## config.mk

```make
export PLATFORM = asap7
export DESIGN_NAME = pulse_bram_reader_flat
export DESIGN_NICKNAME = d
export VERILOG_FILES = /design/src/rtl/pulse_pkg.sv /design/src/rtl/pulse_bram_reader_if.sv /design/src/rtl/fp32_to_ufix.sv /design/src/rtl/pulse_bram_reader.sv /design/src/flat_wrapper.sv
export SDC_FILE = /design/constraint.sdc
export NUM_CORES = 1
export LEC_CHECK = 0
export BUFFER_PORTS_ARGS = -buffer_cell BUFx2_ASAP7_75t_R
export CORE_ASPECT_RATIO = 1.2
export CORE_MARGIN = 1.5
export CORE_UTILIZATION = 30
export CORNER = BC
export CTS_BUF_LIST = BUFx4_ASAP7_75t_R
export DETAILED_ROUTE_END_ITERATION = 6
export HOLD_SLACK_MARGIN = 10.0
export PLACE_DENSITY = 0.6
export SYNTH_ARGS = -nofsm -noshare
export SYNTH_HDL_FRONTEND = slang
export SYNTH_HIERARCHICAL = 1
export SYNTH_MINIMUM_KEEP_SIZE = 0
export SYNTH_SLANG_ARGS = --single-unit
export TNS_END_PERCENT = 5
```

## constraint.sdc

```tcl
# times in ps, capacitances in fF
create_clock -name clk -period 270 [get_ports clk]
set_input_delay 27 -clock clk [delete_from_list [all_inputs] [get_ports clk]]
set_output_delay 27 -clock clk [all_outputs]
set_load 1 [all_outputs]
```

## src/rtl/pulse_pkg.sv

```systemverilog
// Shared definitions for the pulse BRAM reader: fp32 field constants,
// default address stride and the reader FSM encoding.
package pulse_pkg;

  localparam int EXP_BIAS      = 127;
  localparam int MANT_W        = 23;
  localparam int EXP_MAX       = 255;
  localparam int ADDR_STEP_DEF = 4;

  typedef enum logic [2:0] {
    ST_IDLE,
    ST_READ,
    ST_WAIT,
    ST_CLEAR,
    ST_PRESENT
  } state_t;

endpackage

```

## src/rtl/pulse_bram_reader_if.sv

```systemverilog
// BRAM port B and sample stream bundle; master is the reader, slave is the
// BRAM plus downstream consumer side.
interface pulse_bram_reader_if #(
  parameter int OUT_W = 16
);

  logic [31:0]      bram_addr_rd;
  logic [31:0]      bram_data_in_rd;
  logic             bram_we_rd;
  logic             ena_rd;
  logic [31:0]      bram_data_out_rd;
  logic [OUT_W-1:0] sample_data;
  logic             sample_valid;
  logic             sample_ready;
  logic             sample_last;

  modport master (
    output bram_addr_rd, bram_data_in_rd, bram_we_rd, ena_rd,
    input  bram_data_out_rd,
    output sample_data, sample_valid, sample_last,
    input  sample_ready
  );

  modport slave (
    input  bram_addr_rd, bram_data_in_rd, bram_we_rd, ena_rd,
    output bram_data_out_rd,
    input  sample_data, sample_valid, sample_last,
    output sample_ready
  );

endinterface

```

## src/rtl/fp32_to_ufix.sv

```systemverilog
// Combinational fp32 -> unsigned fixed point (truncating), zero latency.
// Negatives, zero/denormals and NaN give 0; inf and overflow saturate.
module fp32_to_ufix
  import pulse_pkg::*;
#(
  parameter int OUT_W     = 16,
  parameter int FRAC_BITS = 12
) (
  input  logic [31:0]      i_fp,
  output logic [OUT_W-1:0] o_fix
);

  localparam int WW     = MANT_W + 1 + OUT_W;
  localparam int SH_OFF = FRAC_BITS - EXP_BIAS - MANT_W;

  logic               w_sign;
  logic [7:0]         w_exp;
  logic [MANT_W-1:0]  w_mant;
  logic [MANT_W:0]    w_sig;
  logic signed [31:0] w_sh;
  logic [WW-1:0]      w_wide;
  logic [OUT_W-1:0]   w_max;

  assign w_sign = i_fp[31];
  assign w_exp  = i_fp[30:23];
  assign w_mant = i_fp[22:0];
  assign w_sig  = {1'b1, w_mant};
  assign w_sh   = $signed({24'd0, w_exp}) + SH_OFF;
  assign w_max  = '1;

  // Shift amounts are range-checked before shifting so w_wide never loses bits.
  always_comb begin
    w_wide = '0;
    o_fix  = '0;
    if (w_sign || (w_exp == 8'd0)) begin
      o_fix = '0;
    end else if (w_exp == 8'(EXP_MAX)) begin
      o_fix = (w_mant != '0) ? '0 : w_max;
    end else if (w_sh >= OUT_W) begin
      o_fix = w_max;
    end else if (w_sh >= 0) begin
      w_wide = WW'(w_sig) << w_sh;
      o_fix  = (|w_wide[WW-1:OUT_W]) ? w_max : w_wide[OUT_W-1:0];
    end else if (w_sh <= -(MANT_W + 1)) begin
      o_fix = '0;
    end else begin
      w_wide = WW'(w_sig) >> (-w_sh);
      o_fix  = (|w_wide[WW-1:OUT_W]) ? w_max : w_wide[OUT_W-1:0];
    end
  end

endmodule

```

## src/rtl/pulse_bram_reader.sv

```systemverilog
// Sweeps the pulse BRAM, converts fp32 words to fixed point and streams them;
// 4 cycles/sample with clear (3 without), holds the sample while ready is low.
module pulse_bram_reader
  import pulse_pkg::*;
#(
  parameter int DEPTH         = 1024,
  parameter int ADDR_STEP     = ADDR_STEP_DEF,
  parameter int OUT_W         = 16,
  parameter int FRAC_BITS     = 12,
  parameter int CLEAR_ON_READ = 1
) (
  input  logic                clk,
  input  logic                rst_n,
  input  logic                en,
  pulse_bram_reader_if.master bus,
  output logic                frame_done,
  output logic                busy
);

  localparam int IW = (DEPTH > 1) ? $clog2(DEPTH) : 1;

  state_t           r_state;
  logic [IW-1:0]    r_idx;
  logic [31:0]      r_addr;
  logic             r_ena;
  logic             r_we;
  logic [OUT_W-1:0] r_data;
  logic             r_valid;
  logic             r_last;
  logic             r_done;
  logic             r_busy;

  logic [OUT_W-1:0] w_fix;
  logic             w_is_last;
  logic [IW-1:0]    w_idx_nxt;

  fp32_to_ufix #(
    .OUT_W     (OUT_W),
    .FRAC_BITS (FRAC_BITS)
  ) u_conv (
    .i_fp  (bus.bram_data_out_rd),
    .o_fix (w_fix)
  );

  function automatic logic [31:0] addr_of(input logic [IW-1:0] idx);
    return 32'(idx) * 32'(ADDR_STEP);
  endfunction

  assign w_is_last = (r_idx == IW'(DEPTH - 1));
  assign w_idx_nxt = w_is_last ? '0 : r_idx + 1'b1;

  always_ff @(posedge clk or negedge rst_n) begin
    if (!rst_n) begin
      r_state <= ST_IDLE;
      r_idx   <= '0;
      r_addr  <= '0;
      r_ena   <= 1'b0;
      r_we    <= 1'b0;
      r_data  <= '0;
      r_valid <= 1'b0;
      r_last  <= 1'b0;
      r_done  <= 1'b0;
      r_busy  <= 1'b0;
    end else begin
      r_done <= 1'b0;
      case (r_state)
        ST_IDLE: begin
          if (en) begin
            r_state <= ST_READ;
            r_ena   <= 1'b1;
            r_we    <= 1'b0;
            r_addr  <= addr_of(r_idx);
            r_busy  <= 1'b1;
          end
        end
        ST_READ: begin
          r_ena   <= 1'b0;
          r_state <= ST_WAIT;
        end
        ST_WAIT: begin
          r_data <= w_fix;
          r_last <= w_is_last;
          if (CLEAR_ON_READ != 0) begin
            r_state <= ST_CLEAR;
            r_ena   <= 1'b1;
            r_we    <= 1'b1;
          end else begin
            r_state <= ST_PRESENT;
            r_valid <= 1'b1;
          end
        end
        ST_CLEAR: begin
          r_ena   <= 1'b0;
          r_we    <= 1'b0;
          r_valid <= 1'b1;
          r_state <= ST_PRESENT;
        end
        ST_PRESENT: begin
          if (bus.sample_ready) begin
            r_valid <= 1'b0;
            r_last  <= 1'b0;
            r_done  <= w_is_last;
            // A dropped run always resumes from word 0.
            if (en) begin
              r_idx   <= w_idx_nxt;
              r_addr  <= addr_of(w_idx_nxt);
              r_ena   <= 1'b1;
              r_state <= ST_READ;
            end else begin
              r_idx   <= '0;
              r_addr  <= '0;
              r_busy  <= 1'b0;
              r_state <= ST_IDLE;
            end
          end
        end
        default: begin
          r_state <= ST_IDLE;
          r_ena   <= 1'b0;
          r_we    <= 1'b0;
          r_valid <= 1'b0;
          r_busy  <= 1'b0;
        end
      endcase
    end
  end

  assign bus.bram_addr_rd    = r_addr;
  assign bus.bram_data_in_rd = '0;
  assign bus.bram_we_rd      = r_we;
  assign bus.ena_rd          = r_ena;
  assign bus.sample_data     = r_data;
  assign bus.sample_valid    = r_valid;
  assign bus.sample_last     = r_last;
  assign frame_done          = r_done;
  assign busy                = r_busy;

endmodule
```

## src/flat_wrapper.sv

```systemverilog
// flat-port wrapper written by rule: the top's interface ports become plain ports
module pulse_bram_reader_flat import pulse_pkg::*;
#(
  parameter int DEPTH         = 1024,
  parameter int ADDR_STEP     = ADDR_STEP_DEF,
  parameter int OUT_W         = 16,
  parameter int FRAC_BITS     = 12,
  parameter int CLEAR_ON_READ = 1
)
  (clk, rst_n, en, frame_done, busy, bus_bram_addr_rd, bus_bram_data_in_rd, bus_bram_we_rd, bus_ena_rd, bus_bram_data_out_rd, bus_sample_data, bus_sample_valid, bus_sample_last, bus_sample_ready);
  pulse_bram_reader_if #(.OUT_W(OUT_W)) bus_i ();
  input  logic clk;
  input  logic rst_n;
  input  logic en;
  output logic frame_done;
  output logic busy;
  output wire logic [$bits(bus_i.bram_addr_rd)-1:0] bus_bram_addr_rd;
  output wire logic [$bits(bus_i.bram_data_in_rd)-1:0] bus_bram_data_in_rd;
  output wire logic [$bits(bus_i.bram_we_rd)-1:0] bus_bram_we_rd;
  output wire logic [$bits(bus_i.ena_rd)-1:0] bus_ena_rd;
  input wire logic [$bits(bus_i.bram_data_out_rd)-1:0] bus_bram_data_out_rd;
  output wire logic [$bits(bus_i.sample_data)-1:0] bus_sample_data;
  output wire logic [$bits(bus_i.sample_valid)-1:0] bus_sample_valid;
  output wire logic [$bits(bus_i.sample_last)-1:0] bus_sample_last;
  input wire logic [$bits(bus_i.sample_ready)-1:0] bus_sample_ready;
  assign bus_bram_addr_rd = bus_i.bram_addr_rd;
  assign bus_bram_data_in_rd = bus_i.bram_data_in_rd;
  assign bus_bram_we_rd = bus_i.bram_we_rd;
  assign bus_ena_rd = bus_i.ena_rd;
  assign bus_i.bram_data_out_rd = bus_bram_data_out_rd;
  assign bus_sample_data = bus_i.sample_data;
  assign bus_sample_valid = bus_i.sample_valid;
  assign bus_sample_last = bus_i.sample_last;
  assign bus_i.sample_ready = bus_sample_ready;
  pulse_bram_reader #(.DEPTH(DEPTH), .ADDR_STEP(ADDR_STEP), .OUT_W(OUT_W), .FRAC_BITS(FRAC_BITS), .CLEAR_ON_READ(CLEAR_ON_READ)) u_core (.clk(clk), .rst_n(rst_n), .en(en), .bus(bus_i), .frame_done(frame_done), .busy(busy));
endmodule
```

# == After elaboration in Yosys (flattened, before gate mapping) ==
# Cells that the tools add are included.
# totals
output_inout_bits,86
word_cells,80
input_bits,36
register_bits,67
# classes
n_addsub,3
n_reduce_logical,18
order_cmp,3
eq_ne,9
n_shift,2
n_bitwise,3
mux,32
# ops
operator,n
$mux 16,8
$mux 32,2
$pmux 32 s2,1
$reduce_or 24->1,2
$shl 24x32->40,1
$shr 24x32->40,1
$neg 10->32,1
$reduce_bool 23->1,1
$mux 10,2
$pmux 3 s5,1
$mux 12,1
$pmux 1 s3,4
$add 10x1->10 const B,1
$add 9x9->10 const B,1
$eq 10x10->1 const B,1
$ge 10x1->1 const B,1
$ge 10x6->1 const B,1
$le 10x6->1 const B,1
$mux 1,10
$reduce_and 2->1,5
$eq 8x8->1 const B,1
$logic_not 8->1,1
$eq 3x2->1 const B,2
$mux 3,2
other kinds (12),18

# == Depth between registers and ports, before layout ==
# Gate-level depths: netlist of the first run.
# depth
depth_word,10
depth_mapped,14
mapped_depth_nobuf,10

# == Hierarchy ==
# Netlist of the first run, hierarchy kept.
# modules_own_cells
module,n_inst,seq_area_each_um2,cells_per_inst,area_each_um2
pulse_bram_reader,1,17.059,306,38.491
fp32_to_ufix,1,0.000,308,31.026

# == Least setup slack after synthesis of the first run ==
# No wires, ideal clock.
# synth_timing
kind,input -> register
startpoint,in bus_bram_data_out_rd[24]
endpoint,reg u_core.r_data[3] (netlist: u_core/bus.sample_data[3])
stages,13
n_path_buf,3
required_time_ps,264.7
setup_time_ps,5.3
path_slack_ps,3.3
arrival_ps,261.3
path_cell_list,BUFx4f AO21x1 BUFx6f AOI211x1 AO22x2 BUFx6f AO32x1 AO21x1 OA211x2 OA21x2 OA21x2 AND2x2 AO21x1
# synth_via
elab_chain_cells,10
elab_cells_between_ends,19
classes_between,add/sub: 2; order compare: 3; eq/ne: 1; shift: 2; mux: 7; reduce/logical: 4
# synth_lines
item,line_no,source
from (decl),flat_wrapper.sv:21,input wire logic [$bits(bus_i.bram_data_out_rd)-1:0] bus_bram_data_out_rd;
$add 9x9->10,fp32_to_ufix.sv:28,"assign w_sh = $signed({24'd0, w_exp}) + SH_OFF;"
$neg 10->32,fp32_to_ufix.sv:47,w_wide = WW'(w_sig) >> (-w_sh);
$shr 24x32->40,fp32_to_ufix.sv:47,
$reduce_or 24->1,fp32_to_ufix.sv:48,o_fix = (|w_wide[WW-1:OUT_W]) ? w_max : w_wide[OUT_W-1:0];
$mux 16,fp32_to_ufix.sv:48,
$mux 16,fp32_to_ufix.sv:44,end else if (w_sh <= -(MANT_W + 1)) begin
$mux 16,fp32_to_ufix.sv:41,end else if (w_sh >= 0) begin
$mux 16,fp32_to_ufix.sv:39,end else if (w_sh >= OUT_W) begin
$mux 16,fp32_to_ufix.sv:37,end else if (w_exp == 8'(EXP_MAX)) begin
$mux 16 *,fp32_to_ufix.sv:35,if (w_sign || (w_exp == 8'd0)) begin
via u_core.w_fix[3],pulse_bram_reader.sv:33,logic [OUT_W-1:0] w_fix;
to (signal assigned),pulse_bram_reader.sv:81,r_data <= w_fix;
to (decl),pulse_bram_reader.sv:27,logic [OUT_W-1:0] r_data;
# The timed path passes the listed nets; every way through them passes the cells marked *.
# A chain may end at the register's enable or synchronous reset.

# == Final worst setup path of the first run ==
# layout_timing
startpoint,in bus_bram_data_out_rd[23]
endpoint,reg u_core.r_data[0] (netlist: u_core/bus.sample_data[0])
# Same word-level chain as after synthesis.

==> impl_results.md, run 1 <==
* Outcome: finished, final reports clean
* Hold Path Class: input port to asynchronous set/reset pin
* Critical Path Most Common Cell: AO21x1
* Slew @ Worst Pin at 146 ps
* Minimum clock period at around 230 ps
* CP delay by family, top: compound AO/OA/AOI/OAI gates
* Post-DR vias/cell at 6.53
* Pre-CTS setup slack at -7.40 ps
* Prevailing post-synth register cell: DFFASRHQNx1
* RSZ-0062 raised after global routing: no
* Clock Tree Buf Depth at 2
* Placed Area at between 70 and 80 sq um
* Ratio of cells with drive above 1 in the final layout at a little under two fifths
* Register area share after synthesis at 24.5%
* Final instance area at 80.6 sq um
* Cell Chain, Critical Path: BUFx2, BUFx3, XOR2x2, BUFx6f, OA211x2, OR3x1, AO21x1, AOI21x1, AO32x1, AO21x1, AND2x2, AND2x2, AO21x1
* Detail Route Antenna Nets at 0
* Clk pwr share at between 10% and 20%
* Int Pwr at 782 uW
* Distinct cells, synth at slightly above 40
* DP Wirelength at 1.37 mm
* Max Clock Freq at 4.28 GHz
* Syn avg cell area at 0.113 sq um
* Final Max Slew Viols at 0
* Die Ht at just under 20 microns
* Drt pass-1 iters at 4
* Post-Route WL at about 1.6 mm
* Buf+Inv Stages, Crit Path at 3
* Setup bufs post-CTS at 0
* CTS Hold Buffers Added at 1
* CP endpoint kind: flop
* PortBufs at between 60 and 70
* Worst EP arrival at 264 ps
* Clock latency on the worst-skew pair at 43 ps
* Fin Clk Skew at 2.64 ps
* Post-synthesis instance area at 69.5 sq um
* Slowest CP cell: OA211x2
* Max Cap Viol at 0
* Diode count at 0
* Worst EP required at 300 ps
* Die area at 332 sq um
* Row cnt at 61
* Vias in the first global route at 5138
* Synth warn at 34
* Final setup viols at 0
* Avg WL per Cell at 1.87 microns
* Flops & latches, synth at between 40 and 50
* Worst IR drop on VDD at between 6 and 7 mV
* Sw power at 536 uW
* Sw frac at ~41%
* Logic pwr share at 59.8%
* First-pass GRT wire length at 2.54 mm
* Worst Setup Start Kind: input port
* CTS tree: done
* Hold Violations, Final at 0
* PD cells at roughly 16000 nW/um^2
* Slowest stage delay, CP at 28 ps
* Routed vias at 5667
* Slew headroom at a little over half
* H-tree depth at 2
* Post-cts sizing count at 0
* Worst-path clk slew at 20 ps
* Leakage power at between 0.04 and 0.05 uW
* Share of power burned in registers at a little under a third
* Syn Inst Count at 614
* Async set or reset register ratio after synthesis at 100%
* CTS Buf Count at 5
* Final nets at 781
* Reg2reg setup slack at ~58 ps
* Ports at 122
* Total GRT Usage at 5.73%
* Area grow syn2layout at 16.0%
* Crit Path Max Fanout at 14
* CTS Root Cell: BUFx4
* Largest net degree at the start of global routing at 46
* DRT iter0 DRCs at 156
* Fin crit share at 86.5%
* GRT overflow at 0
* CP Class: input port to flop
* CTS Sinks at 45
* Die Wd at 16.9 microns
* Initial Utilization at 30.4%
* GP Congestion at 0.571
* Core ar. at 229 sq um
* Final setup margin at 36.4 ps
* Remaining DRCs at 0
==> power groups by stage <==
stage / logic [uW] / clock network, uW / registers (uW)
after floorplan: 661 / 0 / 378
after global placement: 791 / 0 / 401
after detailed placement: 792 / 0 / 402
after CTS: 794 / 138 / 395
after global routing: 831 / 145 / 401
final: 788 / 135 / 395
==> layout by cell type, fill, tap and decap left out, drive strengths merged, types with 2 or more instances in the layout <==
| cell type | n |
|---|---|
| XNOR2 | 8 |
| XOR2 | 3 |
| AO21 | 95 |
| OR4 | 8 |
| OA211 | 37 |
| AND2 | 45 |
| BUF | 128 |
| OR2 | 17 |
| AO31 | 2 |
| OAI21 | 15 |
| NOR3 | 2 |
| DFFASRHQN | 45 |
| OR5 | 6 |
| OR3 | 31 |
| AO22 | 5 |
| TIELO | 54 |
| INV | 66 |
| TIEHI | 45 |
| AOI22 | 2 |
| AOI211 | 6 |
| AND3 | 14 |
| AND4 | 8 |
| AO32 | 10 |
| NOR2 | 18 |
| OA31 | 4 |
| OA21 | 30 |
| AND5 | 3 |
| AOI21 | 7 |
| AO221 | 5 |
| NAND2 | 23 |
==> cells by family after synthesis <==
kind of cell             count (synthesis)  share of synthesized area, %
AO/OA/AOI/OAI                          221                          34.8
other                                    2                         0.126
AND/OR/NAND/NOR                        175                          23.0
adder cells (fa/ha/maj)                  1                         0.189
flip-flops                              45                          24.5
XOR/XNOR                                11                          2.54
buffers and inverters                  159                          14.9
==> cell usage after synthesis, types with 6 or more instances <==
cell type	number	share of area [%]
BUFx6f	6	1.3
AOI21x1	7	1.2
DFFASRHQNx1	45	25
NOR2x1	18	2.3
AO32x1	10	1.7
AND4x1	8	1.2
OR4x1	7	1.0
OAI21x1	15	2.5
AND3x1	14	1.8
OR5x1	6	1.0
AND2x2	45	5.7
NAND2x1	23	2.9
OA21x2	30	4.4
AOI211x1	6	1.5
BUFx2	85	8.9
INVx1	63	4.0
OA211x2	37	6.2
OR3x1	31	3.9
OR2x2	17	2.1
XNOR2x2	8	1.8
AO21x1	91	11
==> routing by layer <==
layer / GRT usage [%] / wire length (microns)
M2: 12.7 / 627
M3: 12.0 / 815
M4: 1.30 / 104
M5: 1.80 / 79
M6: 0 / 0
M7: 0 / 0
==> metrics by stage <==
stage               hold WS [ps]  power [uW]  setup TNS [ps]  instances  util (%)
finish                      9.90        1320               0        868      35.3
global route                13.5        1380               0        868      35.3
CTS                         13.4        1330               0        868      35.3
detailed placement          39.5        1190           -28.9        859      34.9
global placement            38.7        1190           -15.3        859      34.9
floorplan                   10.1        1040               0        711         -
==> area by class of cell <==
cell class | instances | area (sq um)
Clock buffer | 5 | 0.510
Clock inverter | 3 | 0.219
Fill cell | 1203 | 148
Inverter | 63 | 2.76
Multi-Input combinational cell | 408 | 42.0
Sequential cell | 45 | 17.1
Tap cell | 122 | 3.56
Tie cell | 99 | 4.33
Timing Repair Buffer | 123 | 10.2
==> registers in the layout (all words and copies together), names as in the netlist <==
| register | count |
|---|---|
| u_core/r_state | 3 |
| u_core/bus.bram_we_rd | 1 |
| u_core/bus.sample_valid | 1 |
| u_core/frame_done | 1 |
| u_core/busy | 1 |
| u_core/bus.sample_last | 1 |
| u_core/r_idx | 10 |
| u_core/bus.ena_rd | 1 |
| u_core/bus.bram_addr_rd | 10 |
| u_core/bus.sample_data | 16 |
==> path summary, 6_finish.rpt <==
path                                                          start                                     to  cells after the start
worst max-delay path                       bus_bram_data_out_rd[23]  u_core/bus.sample_data[0]$_DFFE_PN0P_                     13
worst min-delay path                                          rst_n    u_core/bus.sample_valid$_DFFE_PN0P_                      1
worst max register to register        u_core/r_state[2]$_DFFE_PN0P_            u_core/r_idx[9]$_DFFE_PN0P_                      5
worst min register to register  u_core/bus.sample_valid$_DFFE_PN0P_    u_core/bus.sample_valid$_DFFE_PN0P_                      1
max in group asynchronous                                     rst_n            u_core/r_idx[4]$_DFFE_PN0P_                      1
min in group clk                                   bus_sample_ready          u_core/r_state[2]$_DFFE_PN0P_                      4
Power figures use the tool's default switching activity.
==> run 2: changes to the inputs <==
--- a/config.mk
+++ b/config.mk
@@ -13,7 +13,7 @@
 export CTS_BUF_LIST = BUFx4_ASAP7_75t_R
 export DETAILED_ROUTE_END_ITERATION = 6
 export HOLD_SLACK_MARGIN = 10.0
-export PLACE_DENSITY = 0.6
+export PLACE_DENSITY = 0.58
 export SYNTH_ARGS = -nofsm -noshare
 export SYNTH_HDL_FRONTEND = slang
 export SYNTH_HIERARCHICAL = 1
==> constraint.sdc (replaced) <==
# times in ps, capacitances in fF
create_clock -name clk -period 300 [get_ports clk]
set_input_delay 30 -clock clk [delete_from_list [all_inputs] [get_ports clk]]
set_output_delay 30 -clock clk [all_outputs]
set_load 1 [all_outputs]
==> run 2 against run 1 <==
Against the previous run:
- clock power fell by 15%
- total power decreased by 13%
- final area shrank 4.1%
- critical endpoint is now u_core/bus.sample_data[8]$_DFFE_PN0P_
- hold slack better by 3.3 ps
- clock skew about the same
- critical path depth decreased by 1
- core utilization decreased by 1.4 points
- sequential share of layout area grew 0.90 points
- combinational power decreased by 13%
- global-route usage about the same
- flip-flop and latch count did not move
- worst setup slack better by 16 ps
==> impl_results.md, run 2 (synthesis gave the netlist of run 1 again) <==
* Outcome: finished, final reports clean
* Row cnt at 61 (unchanged)
* Slew headroom at 53.7% (-0.71 points)
* Diode count at 0 (unchanged)
* Setup bufs post-CTS at 0 (unchanged)
* CP endpoint kind: flop
* Fin Clk Skew at 2.63 ps (-0.0168 ps)
* Avg WL per Cell at 1.95 microns (+3.9%)
* Hold Violations, Final at 0 (unchanged)
* Placed cells at 824 (-4.1%)
* Remaining DRCs at 0 (unchanged)
* CP Class: input port to flop
* Die Wd at 16.9 microns (unchanged)
* DP Wirelength at 1.35 mm (-1.3%)
* Leakage power at 0.0402 uW (-6.3%)
* Clock latency on the worst-skew pair at 43 ps (about the same)
* Drt pass-1 iters at 4 (unchanged)
* Worst-path clk slew at 19 ps (about the same)
* Die Ht at 19.7 microns (unchanged)
* Worst EP required at 329 ps (+29 ps)
* Total GRT Usage at 5.70% (-0.025 points)
* DRT iter0 DRCs at 96 (-38%)
* PortBufs at 67 (unchanged)
* Clock Tree Buf Depth at 2 (unchanged)
* RSZ-0062 raised after global routing: no
* Vias in the first global route at 5035 (-2.0%)
* Placed Area at 76.6 sq um (-4.1%)
* Minimum clock period at 247 ps
* Slew @ Worst Pin at 148 ps (+2.29 ps)
* Commonest cells after routing, fill and taps aside: 91 x AO21x1, 68 x BUFx2, 63 x INVx1, 54 x TIELOx1
* Worst Setup Start Kind: input port
* Reg2reg setup slack at 70 ps (+11 ps)
* CTS Root Cell: BUFx4
* Detail Route Antenna Nets at 0 (unchanged)
* H-tree depth at 2 (unchanged)
* Fin cells at 833 (-4.0%)
* First-pass GRT wire length at 2.51 mm (-1.3%)
* Final setup viols at 0 (unchanged)
* Largest net degree at the start of global routing at 46 (unchanged)
* CTS Hold Buffers Added at 1 (unchanged)
* Final instance area at 77.3 sq um (-4.1%)
* Post-cts sizing count at 0 (unchanged)
* Area grow syn2layout at 11.3%
* PD cells at 14800 nW/um^2 (-9.2%)
* Worst IR drop on VDD at 3.83 mV (-40%)
* GRT overflow at 0 (unchanged)
* Initial Utilization at 30.4% (unchanged)
* Hold Path Class: input port to asynchronous set/reset pin
* CTS tree: done
* Final nets at 746 (-4.5%)
* Fin crit share at between 80% and 90%
* Max Cap Viol at 0 (unchanged)
* Util after Layout at 33.8% (-1.4 points)
* Fill cell count at 1207 (+0.33%)
* Fin Hold WS at 13.2 ps (+3.26 ps)
* Crit Path Max Fanout at 15 (+1)
* Die area at 332 sq um (unchanged)
* Max Clock Freq at approximately 4.0 GHz
* Worst EP arrival at 276 ps (+12 ps)
* Core ar. at 229 sq um (unchanged)
* CTS Buf Count at 5 (unchanged)
* Routed vias at 5500 (-2.9%)
* Final Max Slew Viols at 0 (unchanged)
* Most common cell after layout, fill and taps aside: AO21x1
* Largest register FFs at 16 (unchanged)
* Post-DR vias/cell at 6.60 (+1.1%)
* Ports at 122 (unchanged)
* GP Congestion at 0.567 (-0.68%)
* Ratio of cells with drive above 1 in the final layout at 35.3% (-3.0 points)
* Setup TNS at 0 ps (unchanged)
* CTS Sinks at 45 (unchanged)
* Post-Route WL at 1.62 mm (-0.25%)
-- run 2: worst max-delay path, stage by stage --
cell	delay, ps
BUFx2	19
BUFx6f	21
XNOR2x2	39
OR3x1	25
NOR2x1	10
AO21x1	14
OR3x1	13
OA31x2	35
AO221x1	25
AND2x2	14
AND2x2	14
AO21x1	11
-- run 2: layout make-up --
type	instances	area [sq um]	share of cell area, %
clock inverters	3	0.175	0.226
clock buffers	5	0.510	0.660
repair buffers	88	6.94	8.97
tie cells	99	4.33	5.60
inverters	63	2.76	3.56
flip-flops and latches	45	17.1	22.1
multi-input cells	408	42.0	54.3
well taps	122	3.56	4.60
-- run 2: path summary, 6_finish.rpt --
kind	startpoint	to	depth (start not counted)
min	rst_n	u_core/bus.sample_valid$_DFFE_PN0P_	1
max	bus_bram_data_out_rd[23]	u_core/bus.sample_data[8]$_DFFE_PN0P_	12
min reg2reg	u_core/bus.sample_valid$_DFFE_PN0P_	u_core/bus.sample_valid$_DFFE_PN0P_	1
min in group clk	bus_sample_ready	u_core/r_state[2]$_DFFE_PN0P_	4
max reg2reg	u_core/r_state[1]$_DFFE_PN0P_	u_core/bus.sample_data[6]$_DFFE_PN0P_	4
max in group asynchronous	rst_n	u_core/bus.sample_data[2]$_DFFE_PN0P_	1
-- run 2: report_power, final --
part | total, uW | internal (uW) | switching [uW]
combinational | 682 | 333 | 349
clock | 115 | 43.4 | 71.8
sequential | 351 | 302 | 49.0
total | 1150 | 678 | 470
-- run 2: through the flow --
step	setup slack, ps	total power, uW
6_report	52.8	1150
5_1_grt	48.3	1200
4_1_cts	56.6	1160
3_5_place_dp	11.0	1040
3_3_place_gp	13.2	1040
2_1_floorplan	30.3	935
-- run 2: metal layers --
metal	GRT usage (%)	vias up	wire (microns)
M7	0	-	0
M6	0	0	0
M5	2.17	0	87
M4	1.31	88	115
M3	12.1	303	818
M2	12.1	2918	601
M1	-	2191	-
==> run 3: changes to the inputs <==
--- a/config.mk
+++ b/config.mk
@@ -13,7 +13,7 @@
 export CTS_BUF_LIST = BUFx4_ASAP7_75t_R
 export DETAILED_ROUTE_END_ITERATION = 6
 export HOLD_SLACK_MARGIN = 10.0
-export PLACE_DENSITY = 0.58
+export PLACE_DENSITY = 0.6
 export SYNTH_ARGS = -nofsm -noshare
 export SYNTH_HDL_FRONTEND = slang
 export SYNTH_HIERARCHICAL = 1
==> constraint.sdc (replaced) <==
# times in ps, capacitances in fF
create_clock -name clk -period 200 [get_ports clk]
set_input_delay 20 -clock clk [delete_from_list [all_inputs] [get_ports clk]]
set_output_delay 20 -clock clk [all_outputs]
set_load 1 [all_outputs]
==> run 3 against run 2 <==
Against the previous run:
- the flow now finishes with violations (negative setup slack)
- register-to-register slack worse by 62 ps
- core utilization rose by 4.4 points
- critical path depth grew 1
- hold slack lost 0.15 ps
- clock skew about the same
- global-route usage is 0.39 points higher
- non-clock buffer count is 94 higher
- final cell count is 12% higher
- count of clock-buffer cells in the layout is 1 higher
- sequential share of layout area down 2.5 points
- first-iteration DRC count grew 71%
- critical endpoint is now u_core/bus.sample_data[7]$_DFFE_PN0P_
==> impl_results.md, run 3 (synthesis gave the netlist of run 1 again) <==
* CTS Buf Count at 5 (unchanged)
* Worst IR drop on VDD at 6.33 mV (+65%)
* Placed cells at 911 (+11%)
* CP delay by family, top: compound AO/OA/AOI/OAI gates
* PortBufs at 67 (unchanged)
* First-pass GRT wire length at 2.70 mm (+7.8%)
* Slew @ Worst Pin at 147 ps (-1.23 ps)
* Hold Path Class: input port to asynchronous set/reset pin
* GP Congestion at 0.591 (+4.2%)
* Worst EP required at 239 ps (-90 ps)
* Violated checks: negative setup slack
* Outcome: finished, violations left
* Die Ht at 19.7 microns (unchanged)
* Fin cells at 929 (+12%)
* CP Class: input port to flop
* CP endpoint kind: flop
* Max Clock Freq at 4.73 GHz
* Final nets at 842 (+13%)
* M2 WL at 648 microns (+7.8%)
* Slew headroom at 54.1% (+0.39 points)
* Worst Setup Start Kind: input port
* Fin crit share at 106%
* Hold Violations, Final at 0 (unchanged)
* Post-Route WL at 1.72 mm (+5.7%)
* Placed Area at 84.7 sq um (+11%)
* CTS Sinks at 45 (unchanged)
* Slowest stage delay, CP at 26 ps (-12 ps)
* DR WL M4 at 98 microns (-15%)
* Largest register FFs at 16 (unchanged)
* Diode count at 0 (unchanged)
* Fill cell count at 1207 (unchanged)
* Final instance area at 87.4 sq um (+13%)
* Minimum clock period at 211 ps
* Worst-path clk slew at 19 ps (about the same)
* Ratio of cells with drive above 1 in the final layout at 43.4% (+8.1 points)
* Tot Pwr at 1880 uW (+64%)
* CTS tree: done
* Commonest cells after routing, fill and taps aside: 96 x BUFx3, 89 x AO21x1, 69 x BUFx2, 62 x INVx1, 54 x TIELOx1
* Final setup margin at -11.4 ps (-64.2 ps)
* PD cells at 21600 nW/um^2 (+45%)
* Die area at 332 sq um (unchanged)
* Crit Path Max Fanout at 22 (+7)
* Area grow syn2layout at 25.7%
* Final Max Slew Viols at 0 (unchanged)
* Slowest CP cell: OA211x2
* Pre-CTS setup slack at -66.4 ps (-77.5 ps)
* Worst EP arrival at 250 ps (-26 ps)
* Post-DR vias/cell at 6.36 (-3.6%)
* Routed vias at 5913 (+7.5%)
* Most common cell after layout, fill and taps aside: BUFx3
* Total GRT Usage at 6.09% (+0.39 points)
* Ports at 122 (unchanged)
* Clock latency on the worst-skew pair at 43 ps (about the same)
* Buf+Inv Stages, Crit Path at 3 (+1)
* Clock Tree Buf Depth at 2 (unchanged)
* Multi-input logic area at 42.6 sq um (+1.3%)
* Avg WL per Cell at 1.85 microns (-5.2%)
* M3 wire len at 883 microns (+7.9%)
* RSZ-0062 raised after global routing: yes
* GRT overflow at 0 (unchanged)
* Drt pass-1 iters at 3 (-1)
* Largest net degree at the start of global routing at 46 (unchanged)
* H-tree depth at 2 (unchanged)
* Vias in the first global route at 5435 (+7.9%)
* DP Wirelength at 1.44 mm (+6.7%)
* Remaining DRCs at 0 (unchanged)
* Max Cap Viol at 0 (unchanged)
* Die Wd at 16.9 microns (unchanged)
* Leakage power at 0.0492 uW (+22%)
* Row cnt at 61 (unchanged)
* Sequential Area at 17.1 sq um (unchanged)
* DRT iter0 DRCs at 164 (+71%)
* Fin Clk Skew at 2.59 ps (-0.0338 ps)
* Core ar. at 229 sq um (unchanged)
* Cell Chain, Critical Path: BUFx12f, BUFx12f, BUFx12f, OR2x2, OA211x2, OA21x2, AO21x1, AO21x1, OA211x2, AO21x1, OA21x2, AND2x2, AO21x1
* Final setup viols at 16 (+16)
* Critical Path Most Common Cell: AO21x1
* CTS Root Cell: BUFx4
* Detail Route Antenna Nets at 0 (unchanged)
* Initial Utilization at 30.4% (unchanged)
-- run 3: per-layer routing --
metal	track usage (%)	vias up	share of wire, %
M1	-	2386	-
M2	12.8	3155	38
M3	13.3	283	51
M4	1.34	89	5.7
M5	1.95	0	4.9
M6	0	0	0
M7	0	-	0
-- run 3: power by group --
part	leakage [uW]	internal, uW	switching, uW
Combinational	0.0438	618	573
Clock	0.000538	76.2	107
Sequential	0.00486	452	56.8
-- run 3: layout make-up --
cell class,instances,area share [%]
Multi-Input combinational cell,410,48.7
Sequential cell,45,19.5
Timing Repair Buffer,182,18.7
Tie cell,99,4.96
Tap cell,122,4.07
Inverter,63,3.17
Clock buffer,6,0.701
Clock inverter,2,0.150
-- run 3: worst paths after layout --
kind | cells after the start | slack [ps] | to | startpoint
max in group asynchronous | 2 | 159 | u_core/bus.sample_data[4]$_DFFE_PN0P_ | rst_n
min in group clk | 4 | 14 | u_core/bus.sample_valid$_DFFE_PN0P_ | bus_sample_ready
min reg2reg | 1 | 39 | u_core/bus.sample_valid$_DFFE_PN0P_ | u_core/bus.sample_valid$_DFFE_PN0P_
max reg2reg | 4 | 8 | u_core/bus.sample_data[11]$_DFFE_PN0P_ | u_core/r_state[0]$_DFFE_PN0P_
max | 13 | -11 | u_core/bus.sample_data[7]$_DFFE_PN0P_ | bus_bram_data_out_rd[23]
min | 2 | 13 | u_core/bus.bram_we_rd$_DFFE_PN0P_ | rst_n
-- run 3: timing repair --
item | CTS | global route
endpoints found under the hold margin | 43 | 0
endpoints found under the setup margin | 16 | 16
pin swaps | 14 | 7
setup buffers | 4 | 0
gates cloned | 2 | 0
gates resized for setup | 18 | 1
hold buffers | 4 | 0
-- run 3: per-stage QoR --
stage                     setup TNS (ps)  utilization, %  hold slack (ps)
final                              -84.0            38.2             13.0
after global routing                -122            38.2             13.3
after CTS                          -34.8            38.2             12.2
after detailed placement            -975            37.0             38.7
after global placement              -962            37.0             38.2
after floorplan                     -730               -             3.10
